[config.mk]
export PLATFORM = ihp-sg13g2
export DESIGN_NAME = ad9122_spi_master
export DESIGN_NICKNAME = d
export VERILOG_FILES = /design/src/rtl/ad9122_pkg.sv /design/src/rtl/ad9122_sclk_gen.sv /design/src/rtl/ad9122_spi_master.sv
export SDC_FILE = /design/constraint.sdc
export NUM_CORES = 1
export LEC_CHECK = 0
export BUFFER_PORTS_ARGS = -buffer_cell sg13g2_buf_2
export CAP_MARGIN = 25
export CORE_MARGIN = 25
export CORE_UTILIZATION = 50
export CTS_CLUSTER_DIAMETER = 60
export CTS_CLUSTER_SIZE = 6
export DETAILED_ROUTE_END_ITERATION = 10
export GPL_TIMING_DRIVEN = 0
export HOLD_SLACK_MARGIN = 0.02
export PLACE_DENSITY = 0.76
export SLEW_MARGIN = 20
export SYNTH_ARGS = -nofsm -noshare
export SYNTH_HDL_FRONTEND = slang
export SYNTH_SLANG_ARGS = --single-unit
[constraint.sdc]
create_clock -name clk -period 1 [get_ports clk]
set_input_delay 0.1 -clock clk [delete_from_list [all_inputs] [get_ports clk]]
set_output_delay 0.1 -clock clk [all_outputs]
set_load 0.01 [all_outputs]
[src/rtl/ad9122_pkg.sv]
`default_nettype none
// +--------------------------------------------------------------------------+
// | Module  : ad9122_pkg                                                     |
// | Purpose : Shared types and constants for the AD9122 serial-port master.  |
// |           Holds the frame FSM state encoding and the frame geometry.     |
// | Ports   : none (package)                                                 |
// | Rev     : 1.0  initial release                                           |
// +--------------------------------------------------------------------------+
package ad9122_pkg;

  localparam int FRAME_BITS = 16;  // instruction byte + data byte
  localparam int INSTR_W    = 8;
  localparam int DATA_W     = 8;
  localparam int RW_BIT     = 7;   // instruction bit carrying read(1)/write(0)

  typedef enum logic [2:0] {
    ST_IDLE  = 3'd0,
    ST_SETUP = 3'd1,
    ST_SHIFT = 3'd2,
    ST_HOLD  = 3'd3,
    ST_GAP   = 3'd4
  } state_t;

endpackage
`default_nettype wire

[src/rtl/ad9122_sclk_gen.sv]
`default_nettype none
// +--------------------------------------------------------------------------+
// | Module  : ad9122_sclk_gen                                                |
// | Purpose : SCLK half-period divider. While enabled it counts CLK_DIV      |
// |           clocks per half period, starting with a low half, and flags    |
// |           the last clock of each half.                                   |
// | Ports   : clk, rstn     - clock, async active-low reset                  |
// |           en            - run the divider (held in reset when low)       |
// |           rise_stb      - last clock of a low half (SCLK rises next edge)|
// |           fall_stb      - last clock of a high half (SCLK falls next)    |
// | Rev     : 1.0  initial release                                           |
// +--------------------------------------------------------------------------+
module ad9122_sclk_gen
  import ad9122_pkg::*;
#(
  parameter int CLK_DIV = 4
) (
  input  logic clk,
  input  logic rstn,
  input  logic en,
  output logic rise_stb,
  output logic fall_stb
);

  localparam int                 c_cnt_w = $clog2(CLK_DIV);
  localparam logic [c_cnt_w-1:0] c_last  = c_cnt_w'(CLK_DIV - 1);

  logic [c_cnt_w-1:0] r_cnt;
  logic               r_high;   // which half of the SCLK period we are in
  logic               w_wrap;

  assign w_wrap   = en && (r_cnt == c_last);
  assign rise_stb = w_wrap && !r_high;
  assign fall_stb = w_wrap &&  r_high;

  always_ff @(posedge clk or negedge rstn) begin
    if (!rstn) begin
      r_cnt  <= '0;
      r_high <= 1'b0;
    end else if (!en) begin
      // Restart aligned so the first enabled cycle begins a low half.
      r_cnt  <= '0;
      r_high <= 1'b0;
    end else if (w_wrap) begin
      r_cnt  <= '0;
      r_high <= !r_high;
    end else begin
      r_cnt  <= r_cnt + c_cnt_w'(1);
    end
  end

endmodule
`default_nettype wire

[src/rtl/ad9122_spi_master.sv]
`default_nettype none
// +--------------------------------------------------------------------------+
// | Module  : ad9122_spi_master                                              |
// | Purpose : Serial-port master for the AD9122 control interface. Takes a   |
// |           one-cycle write/read request and shifts out one 16-bit frame   |
// |           {rw, addr[6:0], data}, MSB first, capturing the returned byte  |
// |           on reads. Frame: SETUP, 16 SCLK bits, HOLD, GAP, then IDLE.    |
// | Macro   : AD9122_SPI_3WIRE_EN - 3-wire SDIO; spi_sdo_oe released during  |
// |           the data phase of read frames. Undefined: 4-wire, oe fixed 1.  |
// | Ports   : clk, rstn            - clock, async active-low reset           |
// |           ad_rw_addr, w_ad_data - instruction (bit 7 replaced), wdata    |
// |           write_req, read_req  - one-cycle requests (both high = read)   |
// |           r_w_end, busy        - frame-done pulse, busy flag             |
// |           r_ad_data, rd_valid  - last byte read, read-done pulse         |
// |           spi_csn/sclk/sdo/sdo_oe/sdi - serial port pins                 |
// | Rev     : 1.0  initial release                                           |
// +--------------------------------------------------------------------------+
module ad9122_spi_master
  import ad9122_pkg::*;
#(
  parameter int CLK_DIV = 4
) (
  input  logic              clk,
  input  logic              rstn,
  input  logic [INSTR_W-1:0] ad_rw_addr,
  input  logic [DATA_W-1:0] w_ad_data,
  input  logic              write_req,
  input  logic              read_req,
  output logic              r_w_end,
  output logic              busy,
  output logic [DATA_W-1:0] r_ad_data,
  output logic              rd_valid,
  output logic              spi_csn,
  output logic              spi_sclk,
  output logic              spi_sdo,
  output logic              spi_sdo_oe,
  input  logic              spi_sdi
);

  localparam int                 c_cnt_w    = $clog2(CLK_DIV);
  localparam logic [c_cnt_w-1:0] c_last     = c_cnt_w'(CLK_DIV - 1);
  localparam logic [c_cnt_w-1:0] c_end      = c_cnt_w'(CLK_DIV - 2);
  localparam logic [4:0]         c_bit_last = 5'(FRAME_BITS - 1);

  state_t                  r_state;
  state_t                  w_state_nxt;
  logic [c_cnt_w-1:0]      r_cnt;      // phase timer for SETUP/HOLD/GAP
  logic [4:0]              r_bit;      // bit index within SHIFT, 0..15
  logic [FRAME_BITS-1:0]   r_tx;
  logic [DATA_W-1:0]       r_rx;       // only the last DATA_W samples matter
  logic                    r_rd;
  logic                    w_accept;
  logic                    w_phase_last;
  logic                    w_end_nxt;
  logic                    w_sel_nxt;
  logic                    w_rise;
  logic                    w_fall;
  logic                    w_unused;

  // The incoming R/W bit is overwritten by the request type.
  assign w_unused     = ad_rw_addr[RW_BIT];
  assign w_phase_last = (r_cnt == c_last);

  ad9122_sclk_gen #(
    .CLK_DIV (CLK_DIV)
  ) u_sclk_gen (
    .clk      (clk),
    .rstn     (rstn),
    .en       (r_state == ST_SHIFT),
    .rise_stb (w_rise),
    .fall_stb (w_fall)
  );

  always_comb begin
    w_state_nxt = r_state;
    w_accept    = 1'b0;
    case (r_state)
      ST_IDLE: begin
        if (write_req || read_req) begin
          w_accept    = 1'b1;
          w_state_nxt = ST_SETUP;
        end
      end
      ST_SETUP: if (w_phase_last) w_state_nxt = ST_SHIFT;
      ST_SHIFT: if (w_fall && (r_bit == c_bit_last)) w_state_nxt = ST_HOLD;
      ST_HOLD:  if (w_phase_last) w_state_nxt = ST_GAP;
      ST_GAP:   if (w_phase_last) w_state_nxt = ST_IDLE;
      default:  w_state_nxt = ST_IDLE;
    endcase
    // Registered one cycle early so r_w_end lands in the last GAP cycle.
    w_end_nxt = (r_state == ST_GAP) && (r_cnt == c_end);
    w_sel_nxt = (w_state_nxt == ST_SETUP) || (w_state_nxt == ST_SHIFT) ||
                (w_state_nxt == ST_HOLD);
  end

  always_ff @(posedge clk or negedge rstn) begin
    if (!rstn) begin
      r_state    <= ST_IDLE;
      r_cnt      <= '0;
      r_bit      <= '0;
      r_tx       <= '0;
      r_rx       <= '0;
      r_rd       <= 1'b0;
      r_w_end    <= 1'b0;
      busy       <= 1'b0;
      r_ad_data  <= '0;
      rd_valid   <= 1'b0;
      spi_csn    <= 1'b1;
      spi_sclk   <= 1'b0;
      spi_sdo    <= 1'b0;
      spi_sdo_oe <= 1'b1;
    end else begin
      r_state  <= w_state_nxt;
      spi_csn  <= !w_sel_nxt;
      busy     <= (w_state_nxt != ST_IDLE);
      r_w_end  <= w_end_nxt;
      rd_valid <= w_end_nxt && r_rd;
      if (w_end_nxt && r_rd) r_ad_data <= r_rx;

      if (w_state_nxt != r_state) begin
        r_cnt <= '0;
      end else if ((r_state == ST_SETUP) || (r_state == ST_HOLD) ||
                   (r_state == ST_GAP)) begin
        r_cnt <= r_cnt + c_cnt_w'(1);
      end

      if (w_accept) begin
        r_tx    <= {read_req, ad_rw_addr[RW_BIT-1:0], w_ad_data};
        r_rd    <= read_req;
        spi_sdo <= read_req;
        r_bit   <= '0;
      end

      if (r_state == ST_SHIFT) begin
        if (w_rise) begin
          spi_sclk <= 1'b1;
          r_rx     <= {r_rx[DATA_W-2:0], spi_sdi};
        end
        if (w_fall) begin
          // Next bit is launched at the start of the low half.
          spi_sclk <= 1'b0;
          r_tx     <= r_tx << 1;
          spi_sdo  <= r_tx[FRAME_BITS-2];
          if (r_bit != c_bit_last) r_bit <= r_bit + 5'd1;
        end
      end else begin
        spi_sclk <= 1'b0;
      end

`ifdef AD9122_SPI_3WIRE_EN
      // Hand SDIO to the slave for the data byte of a read: released when
      // the first data bit's low half starts, reclaimed as HOLD begins.
      if ((r_state == ST_SHIFT) && (w_state_nxt == ST_HOLD)) begin
        spi_sdo_oe <= 1'b1;
      end else if ((r_state == ST_SHIFT) && w_fall && r_rd &&
                   (r_bit == 5'(INSTR_W - 1))) begin
        spi_sdo_oe <= 1'b0;
      end
`else
      spi_sdo_oe <= 1'b1;
`endif
    end
  end

endmodule
`default_nettype wire

Word level (Yosys, flattened, before mapping)

Cells that the tools add are included.

Equality and inequality tests: 15
Multiplexer cells: 27
Reductions and logical operators: 17
Add/subtract/negate cells: 3

Operators with widths:

| kind                                                             | count |
|---|---|
| 16-bit 2-to-1 mux                                                | 3 |
| 5-bit 2-to-1 mux                                                 | 4 |
| 3-bit 2-to-1 mux                                                 | 5 |
| 3-bit case mux with 5 select lines                               | 1 |
| 3-bit by 2-bit == test with 1-bit output (second input constant) | 4 |
| 1-bit 2-to-1 mux                                                 | 10 |
| 2-bit 2-to-1 mux                                                 | 4 |
| 2-bit == test (second input constant)                            | 3 |
| 3-bit by 1-bit == test with 1-bit output (second input constant) | 2 |
| 1-bit logical AND                                                | 6 |
| 5-bit by 1-bit adder with 5-bit output (second input constant)   | 1 |
| 5-bit by 4-bit == test with 1-bit output (second input constant) | 1 |
| 1-bit logical OR                                                 | 5 |
| 5-bit by 4-bit != test with 1-bit output (second input constant) | 1 |
| 2-bit by 1-bit adder with 2-bit output (second input constant)   | 2 |
| 3-bit == test (second input constant)                            | 1 |
| 3-bit logical NOT                                                | 1 |
| 3-bit != test                                                    | 1 |
| 3-bit != test (second input constant)                            | 1 |
| 3-bit nonzero test                                               | 1 |
| 1-bit logical NOT                                                | 2 |
| 2-bit != test (second input constant)                            | 1 |
| 2-bit AND reduction                                              | 1 |
| 2-bit nonzero test                                               | 1 |

Output and inout port bits: 15
Flip-flop bits (word level): 52
Input port bits: 21
Logic and storage cells: 77

Logic depth before layout (Yosys ltp)

Gate-level depths: netlist (run 1).

Word-level depth: 10
Depth in mapped cells: 6
Gate-level depth less buffers: 5

Hierarchy

Synthesis (run 1) repeated with hierarchy kept, for this count alone.

Cells, all modules: 206
Area total of the unflattened synthesis: 4122.2 µm²

Modules (own cells, without submodules):

| module            | times used | cells each | area each (µm²) | seq. area each (µm²) |
|---|---|---|---|---|
| ad9122_spi_master | 1          | 192        | 3866.3          | 2351.5 |
| ad9122_sclk_gen   | 1          | 14         | 255.8           | 147.0 |

Worst setup path before layout (run 1)

Ideal clock, no wire load.

Kind: register to register
From: register r_state[0]
To: register r_tx[1]
Setup time: 0.122 ns
Slack: -0.029 ns
Path buffers: 1
Required time: 0.878 ns
Arrival: 0.907 ns
Clock period less this slack: 1.029 ns
Stages on the path, launching flop included: 6
Cells stage by stage: dfrbpq_1 > nor3_2 > nor2b_2 > buf_8 > mux2_1 > mux2_1

Longest elaborated chain between the ends: 5
Elaborated cells on any way between the ends: 8
Classes of those cells: 1 x eq/ne; 4 x mux; 3 x reduce/logical

Ends and longest elaborated chain:

| what                                                                          | RTL line                                                                   | text |
|---|---|---|
| start: declaration                                                            | ad9122_spi_master.sv:45                                                    | `state_t r_state;` |
| start signal: assignment                                                      | ad9122_spi_master.sv:113                                                   | `r_state <= w_state_nxt;` |
| 3-bit logical NOT or 3-bit by 2-bit == test with 1-bit output (tied branches) | ad9122_spi_master.sv:77, ad9122_spi_master.sv:69, ad9122_spi_master.sv:134 |  |
| 1-bit 2-to-1 mux or 1-bit logical AND (tied branches)                         | ad9122_spi_master.sv:77, ad9122_sclk_gen.sv:32                             |  |
| 16-bit 2-to-1 mux or 1-bit logical AND (tied branches)                        | ad9122_spi_master.sv:127, ad9122_sclk_gen.sv:34                            |  |
| 16-bit 2-to-1 mux                                                             | ad9122_spi_master.sv:139                                                   | `if (w_fall) begin` |
| 16-bit 2-to-1 mux *                                                           | ad9122_spi_master.sv:134                                                   | `if (r_state == ST_SHIFT) begin` |
| end signal: assignment                                                        | ad9122_spi_master.sv:128                                                   | `r_tx <= {read_req, ad_rw_addr[RW_BIT-1:0], w_ad_data};` |
| end signal: assignment                                                        | ad9122_spi_master.sv:142                                                   | `r_tx <= r_tx << 1;` |
| end: declaration                                                              | ad9122_spi_master.sv:49                                                    | `logic [FRAME_BITS-1:0] r_tx;` |

Every way passes the cells marked *; elsewhere a longest branch is shown, timed or not.
A chain may end at the register's enable or synchronous reset.

Final worst setup path (run 1)

From: register u_sclk_gen.r_cnt[1]
To: register r_tx[12]

Longest elaborated chain between the ends: 5

Ends and longest elaborated chain:

| what                     | RTL line                 | text |
|---|---|---|
| start: declaration       | ad9122_sclk_gen.sv:28    | `logic [c_cnt_w-1:0] r_cnt;` |
| start signal: assignment | ad9122_sclk_gen.sv:48    | `r_cnt <= r_cnt + c_cnt_w'(1);` |
| 2-bit == test            | ad9122_sclk_gen.sv:32    | `assign w_wrap = en && (r_cnt == c_last);` |
| 1-bit logical AND        | ad9122_sclk_gen.sv:32    |  |
| 1-bit logical AND        | ad9122_sclk_gen.sv:34    | `assign fall_stb = w_wrap && r_high;` |
| 16-bit 2-to-1 mux        | ad9122_spi_master.sv:139 |  |
| 16-bit 2-to-1 mux        | ad9122_spi_master.sv:134 |  |

No other way between the ends.

==> summary.txt, run 1 <==
Outcome
  • Outcome: finished with violations
  • Failing checks: negative setup slack

Setup path
  • Crit-path max cell delay: ~0.2 ns
  • Most common cell on crit path: buf_16
  • CP max-delay cell: dfrbpq_2
  • CP bufs+invs: 4
  • CP Max Fanout: 8
  • Setup crit end kind: register
  • Setup Crit Path Kind: register to register
  • Startpoint Class: register
  • R2R setup slack: -0.09 ns
  • R2r startpoint: u_sclk_gen.r_cnt[1]$_DFF_PN0_
  • R2r endpoint: r_tx[12]$_DFF_PN0_
  • CP delay by family, top: buffers and inverters
  • Critical-path cell list: nand3_1, nor4_2, buf_2, buf_8, buf_16, buf_16, mux2_1
  • WP data arrival: about 1.2 ns
  • Reg2Reg Depth: 7
  • Crit path required time: 1.12 ns

Yosys
  • Cell accounting for the most synthesized area: dfrbpq_1
  • Post-Syn Instances: around 190
  • Flops & latches, synth: 51
  • Synth top area share: between 50 and 60%
  • Synthesized area: ~4200 um^2
  • Synth top area cells: dfrbpq_1 59%, mux2_1 18%, o21ai_1 2.8%
  • Register area share after synthesis: between 50% and 60%
  • Library cells used by synthesis: 30
  • Synth Net Count: roughly 210
  • YS warnings: 1
  • Avg Synthesized Cell Area: between 20 and 25 um^2

Worst hold path
  • Hold path depth: 3
  • Hold EP: r_tx[0]$_DFF_PN0_
  • HP Class: input port to register
  • Min-delay src: w_ad_data[0]

Floorplanning
  • Core area: 7930 um^2
  • Die width: 142 um
  • Chip height: about 140 um
  • Number of well taps: 0
  • # rows: 23
  • Die ar.: slightly above 20000 um^2
  • Initial Util: 53.3%
  • Io pins: 36

Pwr
  • VDD IR max: 5.82 mV
  • Clock Power Share: a little under a quarter
  • Combinational power share: roughly 1.9%
  • Switching Share: around 14%
  • Leakage: between 200 and 250 nW
  • Power, Total: roughly 0.0036 W
  • P_int: around 0.0031 W
  • Power per cell area: between 600 and 700 nW/um^2
  • Reg power frac: ~76%
  • Sw power: 0.000487 W

Cells and area
  • Antenna diodes: 0
  • Final Util: 67.5%
  • Multi-input combinational cell area: about 1600 um^2
  • Layout area overhead: 26.6%
  • Share of cells above drive strength 1: 29.4%
  • Nets: between 200 and 300
  • Most frequent cells in the layout: 46 x dfrbpq_1, 42 x mux2_1, 37 x buf_2
  • Most common cell after layout, fill and taps aside: dfrbpq_1
  • Layout fillers: between 300 and 400
  • Fin cells: between 200 and 300
  • FF+latch area: approximately 2500 um^2

Timing
  • Max Slew Vio Count: 0
  • Tmin final: 1.09 ns
  • Slew @ Worst Pin: approximately 0.24 ns
  • F_max: 0.915 GHz
  • RSZ-0062 raised after global routing: true
  • Max transition margin: approximately nine tenths
  • Final Hold Vio Count: 0
  • Tcrit/Tclk final: 109%
  • Endpoints failing setup: 25
  • Setup Skew: ~0.0074 ns
  • Fin worst setup slack: -0.0926 ns
  • Pins over their fanout limit: 0

Routing
  • Final ANT Viol Nets: 0
  • Metal4 routed WL: 188 um
  • WL Metal2: approximately 3900 um
  • Routed length per instance: roughly 26 um
  • Metal3 wire len: 3020 um
  • Initial drt markers: 104
  • DRC violations left: 0
  • Vias per inst: 5.76
  • WL final: between 7000 and 8000 um
  • Vias: ~1600
  • TritonRoute pass-1 iters: 4

Clock tree
  • H-tree Lvls: 3
  • Clock buffer depth: 2
  • CTS buffer count: 9
  • # hold bufs at CTS: 0
  • CTS tree: done
  • CTS root buf: buf_4
  • Worst-Skew Late Latency: 0.24 ns
  • Clk sinks: 51
  • Reg clk slew, reported paths: roughly 0.05 ns

Global route
  • First-pass GRT wire length: about 11000 um
  • Vias in the first global route: roughly 1700
  • Initial antenna violation count: 0
  • Tot GR Track Use: 5.00%
  • Total grt overflow: 0
  • Largest net degree at the start of global routing: 9

Placed design
  • # port buffers: 33
  • Dpl cells: 240
  • Dpl hpwl: just over 5000 um
  • GP Congestion: a little over 0.5

Flow run
  • MaxCap Viol Count: 0
## final cells by class
class | count | area share (%)
Multi-Input combinational cell | 126 | 29.5
Sequential cell | 51 | 46.8
Tie cell | 1 | 0.136
Clock buffer | 11 | 2.71
Timing Repair Buffer | 73 | 16.0
Buffer | 7 | 3.73
Inverter | 5 | 0.542
Clock inverter | 5 | 0.508
## tightest hold or removal path, cell delays in order
cell	delay [ns]
buf_2	0.06
nand2_1	0.04
a21oi_1	0.05
## cells in the mapped netlist (all sizes together)
| library cell | number |
|---|---|
| dfrbpq | 51 |
| mux2 | 42 |
| nand2 | 16 |
| o21ai | 13 |
| nor2 | 10 |
| a21oi | 8 |
| buf | 8 |
| nor2b | 7 |
| nand3 | 6 |
| inv | 5 |
| nand2b | 4 |
| or2 | 4 |
| and2 | 3 |
| a22oi | 2 |
| and3 | 2 |
| nand3b | 2 |
| xnor2 | 2 |
| a21o | 1 |
| and4 | 1 |
| nor3 | 1 |
| nor4 | 1 |
| or3 | 1 |
| tiehi | 1 |
## power groups by stage
stage	combinational [W]	sequential [W]	clock (W)
floorplan	0.00000880	0.00276	0
global placement	0.0000588	0.00276	0
detailed placement	0.0000683	0.00276	0
CTS	0.0000685	0.00272	0.000841
global route	0.0000751	0.00272	0.000912
finish	0.0000682	0.00272	0.000813
## metrics by stage
step | instance area, um^2 | hold slack [ns] | worst slack [ns] | setup TNS [ns]
global route | 5350 | 0.0257 | -0.157 | -3.19
detailed placement | 4650 | 0.286 | -0.444 | -11.50
global placement | 4530 | 0.270 | -0.0735 | -1.15
CTS | 5170 | 0.0285 | -0.142 | -2.43
floorplan | 4230 | 0.197 | 0.00958 | 0
finish | 5350 | 0.0473 | -0.0926 | -1.26
## cell families after synthesis
| kind of cell | synth area share [%] |
|---|---|
| simple gates | 12.6 |
| flops | 59.1 |
| mux | 18.0 |
| compound gates | 5.45 |
| buf+inv | 3.99 |
| xor+xnor | 0.687 |
| other cells | 0.172 |
## per-layer routing
metal	vias up	part of all wire (%)	global-route usage, %
Metal1	877	-	-
Metal2	706	55	13.2
Metal3	24	42	7.35
Metal4	0	2.6	0.163
Metal5	-	0	0
## state kept, by name (all words and copies together), names as in the netlist
| register | flops |
|---|---|
| busy | 1 |
| spi_sclk | 1 |
| u_sclk_gen.r_high | 1 |
| r_w_end | 1 |
| spi_sdo | 1 |
| r_state | 3 |
| r_rd | 1 |
| r_tx | 15 |
| spi_csn | 1 |
| r_ad_data | 8 |
| r_rx | 8 |
| r_cnt | 2 |
| u_sclk_gen.r_cnt | 2 |
| r_bit | 5 |
| rd_valid | 1 |
## how the worst max path moves through the flow
| stage | from | end | slack [ns] | depth (start not counted) |
|---|---|---|---|---|
| 2_1_floorplan | r_state[1]$_DFF_PN0_ | r_tx[1]$_DFF_PN0_ | 0.01 | 5 |
| 6_report | u_sclk_gen.r_cnt[1]$_DFF_PN0_ | r_tx[12]$_DFF_PN0_ | -0.09 | 7 |
| 5_1_grt | u_sclk_gen.r_cnt[1]$_DFF_PN0_ | r_tx[11]$_DFF_PN0_ | -0.16 | 7 |
| 3_3_place_gp | r_state[0]$_DFF_PN0_ | r_tx[11]$_DFF_PN0_ | -0.07 | 5 |
| 3_5_place_dp | u_sclk_gen.r_cnt[0]$_DFF_PN0_ | r_tx[11]$_DFF_PN0_ | -0.44 | 7 |
| 4_1_cts | u_sclk_gen.r_high$_DFFE_PN0P_ | r_tx[12]$_DFF_PN0_ | -0.14 | 7 |
## what timing repair did
action                                  in CTS  in global routing
gates resized for setup                     32                 17
setup buffers                               14                 11
endpoints found under the setup margin      42                 42
pin swaps                                   10                 12
Note: power is estimated with default switching activity, not from simulation.
==> run 2: changes to the inputs <==
- SYNTH_HIERARCHICAL: default -> 1
==> summary.txt, run 2 <==
Cells and area
  • Biggest register: r_tx (unchanged)
  • Antenna diodes: 0 (unchanged)
  • Most common cell after layout, fill and taps aside: dfrbpq_1 (unchanged)
  • Largest register FFs: 15 (unchanged)
  • Share of cells above drive strength 1: 27.8% (was 29.4%)
  • Largest regs: r_tx (15), r_ad_data (8), r_rx (8) (unchanged)
  • Finished Cell Area: 5230 um^2 (was 5350 um^2)
  • Most frequent cells in the layout: 48 x dfrbpq_1, 42 x buf_2, 36 x buf_1 (was 46 x dfrbpq_1, 42 x mux2_1, 37 x buf_2)
  • Layout fillers: 355 (was 364)
  • Layout area overhead: 26.8% (was 26.6%)
  • Nets: 317 (was 295)

Outcome
  • Failing checks: negative setup slack (unchanged)
  • Outcome: finished with violations (unchanged)

Yosys
  • Avg Synthesized Cell Area: 20.0 um^2 (was 22.1 um^2)
  • Post-Syn Instances: 206 (was 191)
  • Library cells used by synthesis: 30 (unchanged)
  • Cell accounting for the most synthesized area: dfrbpq_1 (unchanged)
  • Synth top area share: 60.6% (was 59.1%)
  • Synth Net Count: 227 (was 212)
  • Register area share after synthesis: 60.6% (was 59.1%)
  • YS warnings: 4 (was 1)
  • Top cells by count, synth: 51 x dfrbpq_1, 24 x nor2_1, 20 x inv_1, 18 x mux2_1, 14 x a221oi_1 (was 51 x dfrbpq_1, 42 x mux2_1, 16 x nand2_1, 13 x o21ai_1, 9 x nor2_1)
  • Synthesized area: 4120 um^2 (was 4230 um^2)
  • Flops & latches, synth: 51 (unchanged)
  • Top FF cell, synth: dfrbpq_1 (unchanged)
  • Synth top area cells: dfrbpq_1 61%, mux2_1 7.9%, a221oi_1 4.9% (was dfrbpq_1 59%, mux2_1 18%, o21ai_1 2.8%)
  • Most numerous cell in the Yosys netlist: dfrbpq_1 (unchanged)

Timing
  • Fin worst setup slack: -0.453 ns (was -0.0926 ns)
  • Final Hold Vio Count: 0 (unchanged)
  • Max Slew Vio Count: 0 (unchanged)
  • Slew @ Worst Pin: 0.234 ns (was 0.240 ns)
  • Max transition margin: 90.7% (was 90.4%)
  • Pins over their fanout limit: 0 (unchanged)
  • F_max: 0.688 GHz (was 0.915 GHz)
  • Endpoints failing setup: 43 (was 25)
  • Worst hold margin: 0.0343 ns (was 0.0473 ns)
  • Setup TNS: -14.54 ns (was -1.26 ns)
  • Tmin final: 1.45 ns (was 1.09 ns)
  • RSZ-0062 raised after global routing: true (unchanged)
  • Tcrit/Tclk final: 145% (was 109%)
  • Setup Skew: 0.00639 ns (was 0.00742 ns)

Pwr
  • Leakage: 204 nW (was 205 nW)
  • Power per cell area: 1120 nW/um^2 (was 673 nW/um^2)
  • VDD IR max: 14.0 mV (was 5.82 mV)

Setup path
  • Reg2Reg Depth: 12 (was 7)
  • Critical-path cell list: buf_8, nand2b_2, nor2_2, nand3_1, nor2_2, nor2b_2, and2_1, buf_8, buf_1, buf_2, buf_8, mux2_1 (was nand3_1, nor4_2, buf_2, buf_8, buf_16, buf_16, mux2_1)
  • CP delay by family, top: simple AND/OR/NAND/NOR gates (was buffers and inverters)
  • CP bufs+invs: 5 (was 4)
  • CP max-delay cell: dfrbpq_2 (unchanged)
  • Crit path required time: 1.11 ns (was 1.12 ns)
  • Most common cell on crit path: buf_8 (was buf_16)
  • WP data arrival: 1.57 ns (was 1.21 ns)
  • Crit path depth: 12 (was 7)
  • Crit-path max cell delay: 0.19 ns (was 0.20 ns)
  • CP Max Fanout: 8 (unchanged)
  • Setup crit end kind: register (unchanged)
  • Startpoint Class: register (unchanged)
  • Setup Crit Path Kind: register to register (unchanged)

Placed design
  • # port buffers: 33 (unchanged)
  • Area of placed instances: 4590 um^2 (was 4650 um^2)
  • GP Congestion: 0.501 (was 0.516)
  • Dpl hpwl: 5010 um (was 5040 um)

Worst hold path
  • Hold path depth: 3 (unchanged)
  • HP Class: input port to register (unchanged)

Clock tree
  • H-tree Lvls: 3 (unchanged)
  • Reg clk slew, reported paths: 0.05 ns (about the same)
  • Clock buffer depth: 2 (unchanged)
  • Clk sinks: 51 (unchanged)
  • CTS tree: done (unchanged)
  • Worst-Skew Late Latency: 0.23 ns (was 0.24 ns)
  • CTS root buf: buf_4 (unchanged)
  • CTS buffer count: 9 (unchanged)

Global route
  • Largest net degree at the start of global routing: 9 (unchanged)
  • Total grt overflow: 0 (unchanged)
  • Initial antenna violation count: 0 (unchanged)
  • Tot GR Track Use: 5.32% (was 5.00%)
  • Vias in the first global route: 1837 (was 1669)
  • First-pass GRT wire length: 11800 um (was 10800 um)

Floorplanning
  • Io pins: 36 (unchanged)
  • # rows: 23 (unchanged)
  • Initial Util: 52.5% (was 53.3%)
  • Die ar.: 19800 um^2 (was 20100 um^2)
  • Core area: 7850 um^2 (was 7930 um^2)
  • Chip height: 141 um (was 142 um)
  • Die width: 141 um (was 142 um)
  • Number of well taps: 0 (unchanged)

Routing
  • Vias per inst: 5.83 (was 5.76)
  • DRC violations left: 0 (unchanged)
  • Initial drt markers: 117 (was 104)
  • Routed length per instance: 24.8 um (was 25.6 um)
  • WL final: 7420 um (was 7140 um)
  • Final ANT Viol Nets: 0 (unchanged)
  • Vias: 1744 (was 1607)
  • TritonRoute pass-1 iters: 4 (unchanged)

Flow run
  • MaxCap Viol Count: 0 (unchanged)
[run 2: changes by cell type in the layout (fill, tap and decap cells not counted), moves of 4 or more]
cell,delta
inv_1,+16
nor2_1,+12
o21ai_1,-6
nand2_1,-5
mux2_1,-24
buf_2,+5
buf_1,+8
a221oi_1,+14
a21o_1,+4
or2_1,-4
[run 2: what timing repair did]
item,4_1_cts,5_1_grt
setup buffers,43,50
hold buffers,0,0
setup endpoints to repair,45,46
pin swaps,9,13
resized for setup,28,15
[run 2: path summary, 6_finish.rpt]
path	from	endpoint	slack [ns]
min in group asynchronous	rstn	r_tx[3]$_DFF_PN0_	0.19
max in group asynchronous	rstn	r_ad_data[1]$_DFFE_PN0P_	0.20
min reg2reg	spi_sdo$_DFF_PN0_	spi_sdo$_DFF_PN0_	0.30
max	r_state[2]$_DFF_PN0_	r_bit[0]$_DFF_PN0_	-0.45
max reg2reg	r_state[2]$_DFF_PN0_	r_bit[0]$_DFF_PN0_	-0.45
min	w_ad_data[0]	r_tx[0]$_DFF_PN0_	0.03
[run 2: power by group]
group	internal (W)	total, W	switching (W)
Sequential	0.00343	0.00361	0.000182
Clock	0.000347	0.000776	0.000429
Combinational	0.000753	0.00146	0.000706
[run 2: logic make-up after synthesis]
| kind of cell | Yosys count | share of synthesized area (%) |
|---|---|---|
| xor gates and xnor gates | 3 | 1.06 |
| muxes | 18 | 7.92 |
| and+or+nand+nor | 67 | 14.3 |
| other | 1 | 0.176 |
| AOI/OAI and AO/OA | 35 | 10.2 |
| buffers and inverters | 31 | 5.81 |
| DFF | 51 | 60.6 |
[run 2: tightest hold or removal path: stages]
cell     delay [ns]
buf_2          0.06
nand2_1        0.03
o21ai_1        0.04
[run 2: area by class of cell]
class	count	area (um^2)	area share [%]
flip-flops and latches	51	2500	47.9
multi-input cells	123	1440	27.5
repair buffers	79	815	15.6
plain buffers	11	198	3.78
clock buffers	9	131	2.50
inverters	20	109	2.08
clock inverters	5	27.2	0.520
tie cells	1	7.26	0.139
[run 2: metal layers]
metal | GRT usage (%) | wire [um] | vias up
Metal1 | - | - | 935
Metal2 | 14.1 | 4010 | 775
Metal3 | 7.81 | 3160 | 34
Metal4 | 0.141 | 253 | 0
Metal5 | 0 | 0 | -
[run 2: through the flow]
stage | util, % | worst slack (ns) | total power, W | cells
after floorplan | - | -0.347 | 0.00442 | 206
after global placement | 57.0 | -0.512 | 0.00469 | 239
after detailed placement | 58.5 | -0.840 | 0.00477 | 255
after CTS | 66.1 | -0.502 | 0.00582 | 301
after global routing | 66.7 | -0.545 | 0.00614 | 299
final | 66.7 | -0.453 | 0.00585 | 299
==> run 3: changes to the inputs <==
- CELL_PAD_IN_SITES_DETAIL_PLACEMENT: default -> 1
- CELL_PAD_IN_SITES_GLOBAL_PLACEMENT: default -> 1
- CORE_UTILIZATION: 50 -> 42
- PLACE_DENSITY: 0.76 -> default
- PLACE_DENSITY_LB_ADDON: default -> 0.1
==> summary.txt, run 3 (synthesized netlist as in run 2, its figures left out) <==
Routing
  • DRC violations left: 0 (unchanged)
  • Vias per inst: 5.74 (was 5.83)
  • Metal3 wire len: 3630 um (was 3160 um)
  • WL Metal2: 4470 um (was 4010 um)
  • Initial drt markers: 73 (was 117)
  • TritonRoute pass-1 iters: 4 (unchanged)
  • Metal4 routed WL: 9 um (was 253 um)
  • Vias: 1710 (was 1744)
  • Top routing layer used: Metal4 (unchanged)
  • Final ANT Viol Nets: 0 (unchanged)
  • WL final: 8100 um (was 7420 um)
  • Routed length per instance: 27.2 um (was 24.8 um)

Pwr
  • Switching Share: 23.1% (was 22.5%)
  • Reg power frac: 61.5% (was 61.8%)
  • Sw power: 0.00136 W (was 0.00132 W)
  • Power per cell area: 1090 nW/um^2 (was 1120 nW/um^2)
  • VDD IR max: 7.73 mV (was 14.0 mV)
  • Clock Power Share: 13.8% (was 13.3%)
  • Leakage: 259 nW (was 204 nW)
  • P_int: 0.00454 W (was 0.00453 W)
  • Combinational power share: 24.7% (was 24.9%)

Global route
  • First-pass GRT wire length: 12900 um (was 11800 um)
  • Largest net degree at the start of global routing: 9 (unchanged)
  • Initial antenna violation count: 0 (unchanged)
  • Vias in the first global route: 1991 (was 1837)
  • Total grt overflow: 0 (unchanged)
  • Tot GR Track Use: 5.22% (was 5.32%)

Clock tree
  • H-tree Lvls: 3 (unchanged)
  • Clock buffer depth: 2 (unchanged)
  • # hold bufs at CTS: 0 (unchanged)
  • CTS buffer count: 9 (unchanged)
  • CTS root buf: buf_4 (unchanged)
  • CTS tree: done (unchanged)
  • Worst-Skew Late Latency: 0.23 ns (about the same)
  • Clk sinks: 51 (unchanged)
  • Reg clk slew, reported paths: 0.05 ns (about the same)

Cells and area
  • Final Util: 58.3% (was 66.7%)
  • Most frequent cells in the layout: 48 x dfrbpq_1, 43 x buf_2, 30 x buf_1 (was 48 x dfrbpq_1, 42 x buf_2, 36 x buf_1)
  • Layout fillers: 564 (was 355)
  • Antenna diodes: 0 (unchanged)
  • Share of cells above drive strength 1: 31.2% (was 27.8%)
  • Most common cell after layout, fill and taps aside: dfrbpq_1 (unchanged)
  • Layout area overhead: 31.4% (was 26.8%)
  • Largest register FFs: 15 (unchanged)
  • Nets: 316 (was 317)
  • Biggest register: r_tx (unchanged)
  • Largest regs: r_tx (15), r_ad_data (8), r_rx (8) (unchanged)

Timing
  • RSZ-0062 raised after global routing: true (unchanged)
  • Max transition margin: 90.3% (was 90.7%)
  • Slew @ Worst Pin: 0.244 ns (was 0.234 ns)
  • Max Slew Vio Count: 0 (unchanged)
  • F_max: 0.668 GHz (was 0.688 GHz)
  • Tcrit/Tclk final: 150% (was 145%)
  • Tmin final: 1.50 ns (was 1.45 ns)
  • Final Hold Vio Count: 0 (unchanged)
  • Endpoints failing setup: 35 (was 43)
  • Setup Skew: 0.00766 ns (was 0.00639 ns)
  • Pins over their fanout limit: 0 (unchanged)
  • Fin worst setup slack: -0.497 ns (was -0.453 ns)

Placed design
  • # port buffers: 33 (unchanged)
  • GP Congestion: 0.518 (was 0.501)
  • Dpl hpwl: 5500 um (was 5010 um)
  • Setup WS pre-CTS: -0.873 ns (was -0.840 ns)

Floorplanning
  • # rows: 25 (was 23)
  • Io pins: 36 (unchanged)
  • Number of well taps: 0 (unchanged)
  • Chip height: 149 um (was 141 um)
  • Initial Util: 44.3% (was 52.5%)
  • Die ar.: 22200 um^2 (was 19800 um^2)
  • Die width: 149 um (was 141 um)
  • Core area: 9300 um^2 (was 7850 um^2)

Setup path
  • CP bufs+invs: 5 (unchanged)
  • Setup crit end kind: register (unchanged)
  • CP max-delay cell: dfrbpq_2 (unchanged)
  • WP data arrival: 1.60 ns (was 1.57 ns)
  • Most common cell on crit path: buf_16 (was buf_8)
  • Critical-path cell list: buf_8, buf_16, nand2b_2, nor2_2, nand3_1, nor2_2, nor2b_2, and2_2, buf_8, buf_16, buf_16, a21oi_2, nor3_2 (was buf_8, nand2b_2, nor2_2, nand3_1, nor2_2, nor2b_2, and2_1, buf_8, buf_1, buf_2, buf_8, mux2_1)
  • Startpoint Class: register (unchanged)
  • Crit path required time: 1.10 ns (was 1.11 ns)
  • Crit-path max cell delay: 0.20 ns (was 0.19 ns)
  • CP Max Fanout: 4 (was 8)
  • CP delay by family, top: simple AND/OR/NAND/NOR gates (unchanged)
  • Setup Crit Path Kind: register to register (unchanged)

Worst hold path
  • HP Class: input port to register (unchanged)

Outcome
  • Failing checks: negative setup slack (unchanged)
  • Outcome: finished with violations (unchanged)

Flow run
  • MaxCap Viol Count: 0 (unchanged)
## run 3: cell count changes in the layout (fill, tap and decap cells not counted), sizes merged
cell	previous run	this run
buf	99	98
## run 3: tightest hold or removal path, cell delays in order
cell and delay [ns]:
buf_2 0.06, nand2_1 0.03, o21ai_1 0.04
## run 3: power groups by stage
stage | Sequential, W | Clock [W] | Combinational (W)
floorplan | 0.00360 | 0 | 0.000818
global placement | 0.00363 | 0 | 0.00110
detailed placement | 0.00364 | 0 | 0.00116
CTS | 0.00360 | 0.000825 | 0.00147
global route | 0.00366 | 0.000905 | 0.00166
finish | 0.00363 | 0.000814 | 0.00146
## run 3: what timing repair did
| item | CTS | global route |
|---|---|---|
| endpoints found under the setup margin | 45 | 45 |
| resized for setup | 25 | 37 |
| setup buffers | 50 | 13 |
| pin swaps | 9 | 15 |
## run 3: worst paths after layout
check                           cells past startpoint                  endpoint                 start  slack [ns]
worst max-delay path                               13        r_bit[1]$_DFF_PN0_  r_state[2]$_DFF_PN0_       -0.50
worst min-delay path                                3         r_tx[0]$_DFF_PN0_          w_ad_data[0]        0.03
worst max register to register                     13        r_bit[1]$_DFF_PN0_  r_state[2]$_DFF_PN0_       -0.50
worst min register to register                      2         r_tx[0]$_DFF_PN0_     r_tx[0]$_DFF_PN0_        0.30
max in group asynchronous                           4  r_ad_data[6]$_DFFE_PN0P_                  rstn        0.18
min in group asynchronous                           2         r_tx[1]$_DFF_PN0_                  rstn        0.25
## run 3: layout make-up
type                       count  area (um^2)  share of cell area, %
clock inverter                 5         27.2                  0.502
timing repair buffer          81         1020                   18.8
clock buffer                   9          131                   2.41
sequential                    51         2500                   46.2
tie                            1         7.26                  0.134
inverter                      20          109                   2.01
multi-input combinational    123         1460                   26.9
buffer                         8          163                   3.01
## run 3: routing by layer
layer / up-vias / track usage, %
Metal1: 925 / -
Metal2: 783 / 13.0
Metal3: 2 / 8.37
Metal4: 0 / 0
Metal5: - / 0
## run 3: through the flow
stage | hold WS (ns) | instance area [um^2] | instances | TNS (ns) | total power [W]
final | 0.0340 | 5420 | 298 | -14.57 | 0.00590
after global routing | 0.0290 | 5420 | 298 | -18.89 | 0.00623
after CTS | 0.0277 | 5220 | 310 | -17.16 | 0.00590
after detailed placement | 0.272 | 4590 | 255 | -26.16 | 0.00480
after global placement | 0.267 | 4470 | 239 | -15.20 | 0.00472
after floorplan | 0.196 | 4170 | 206 | -8.71 | 0.00442
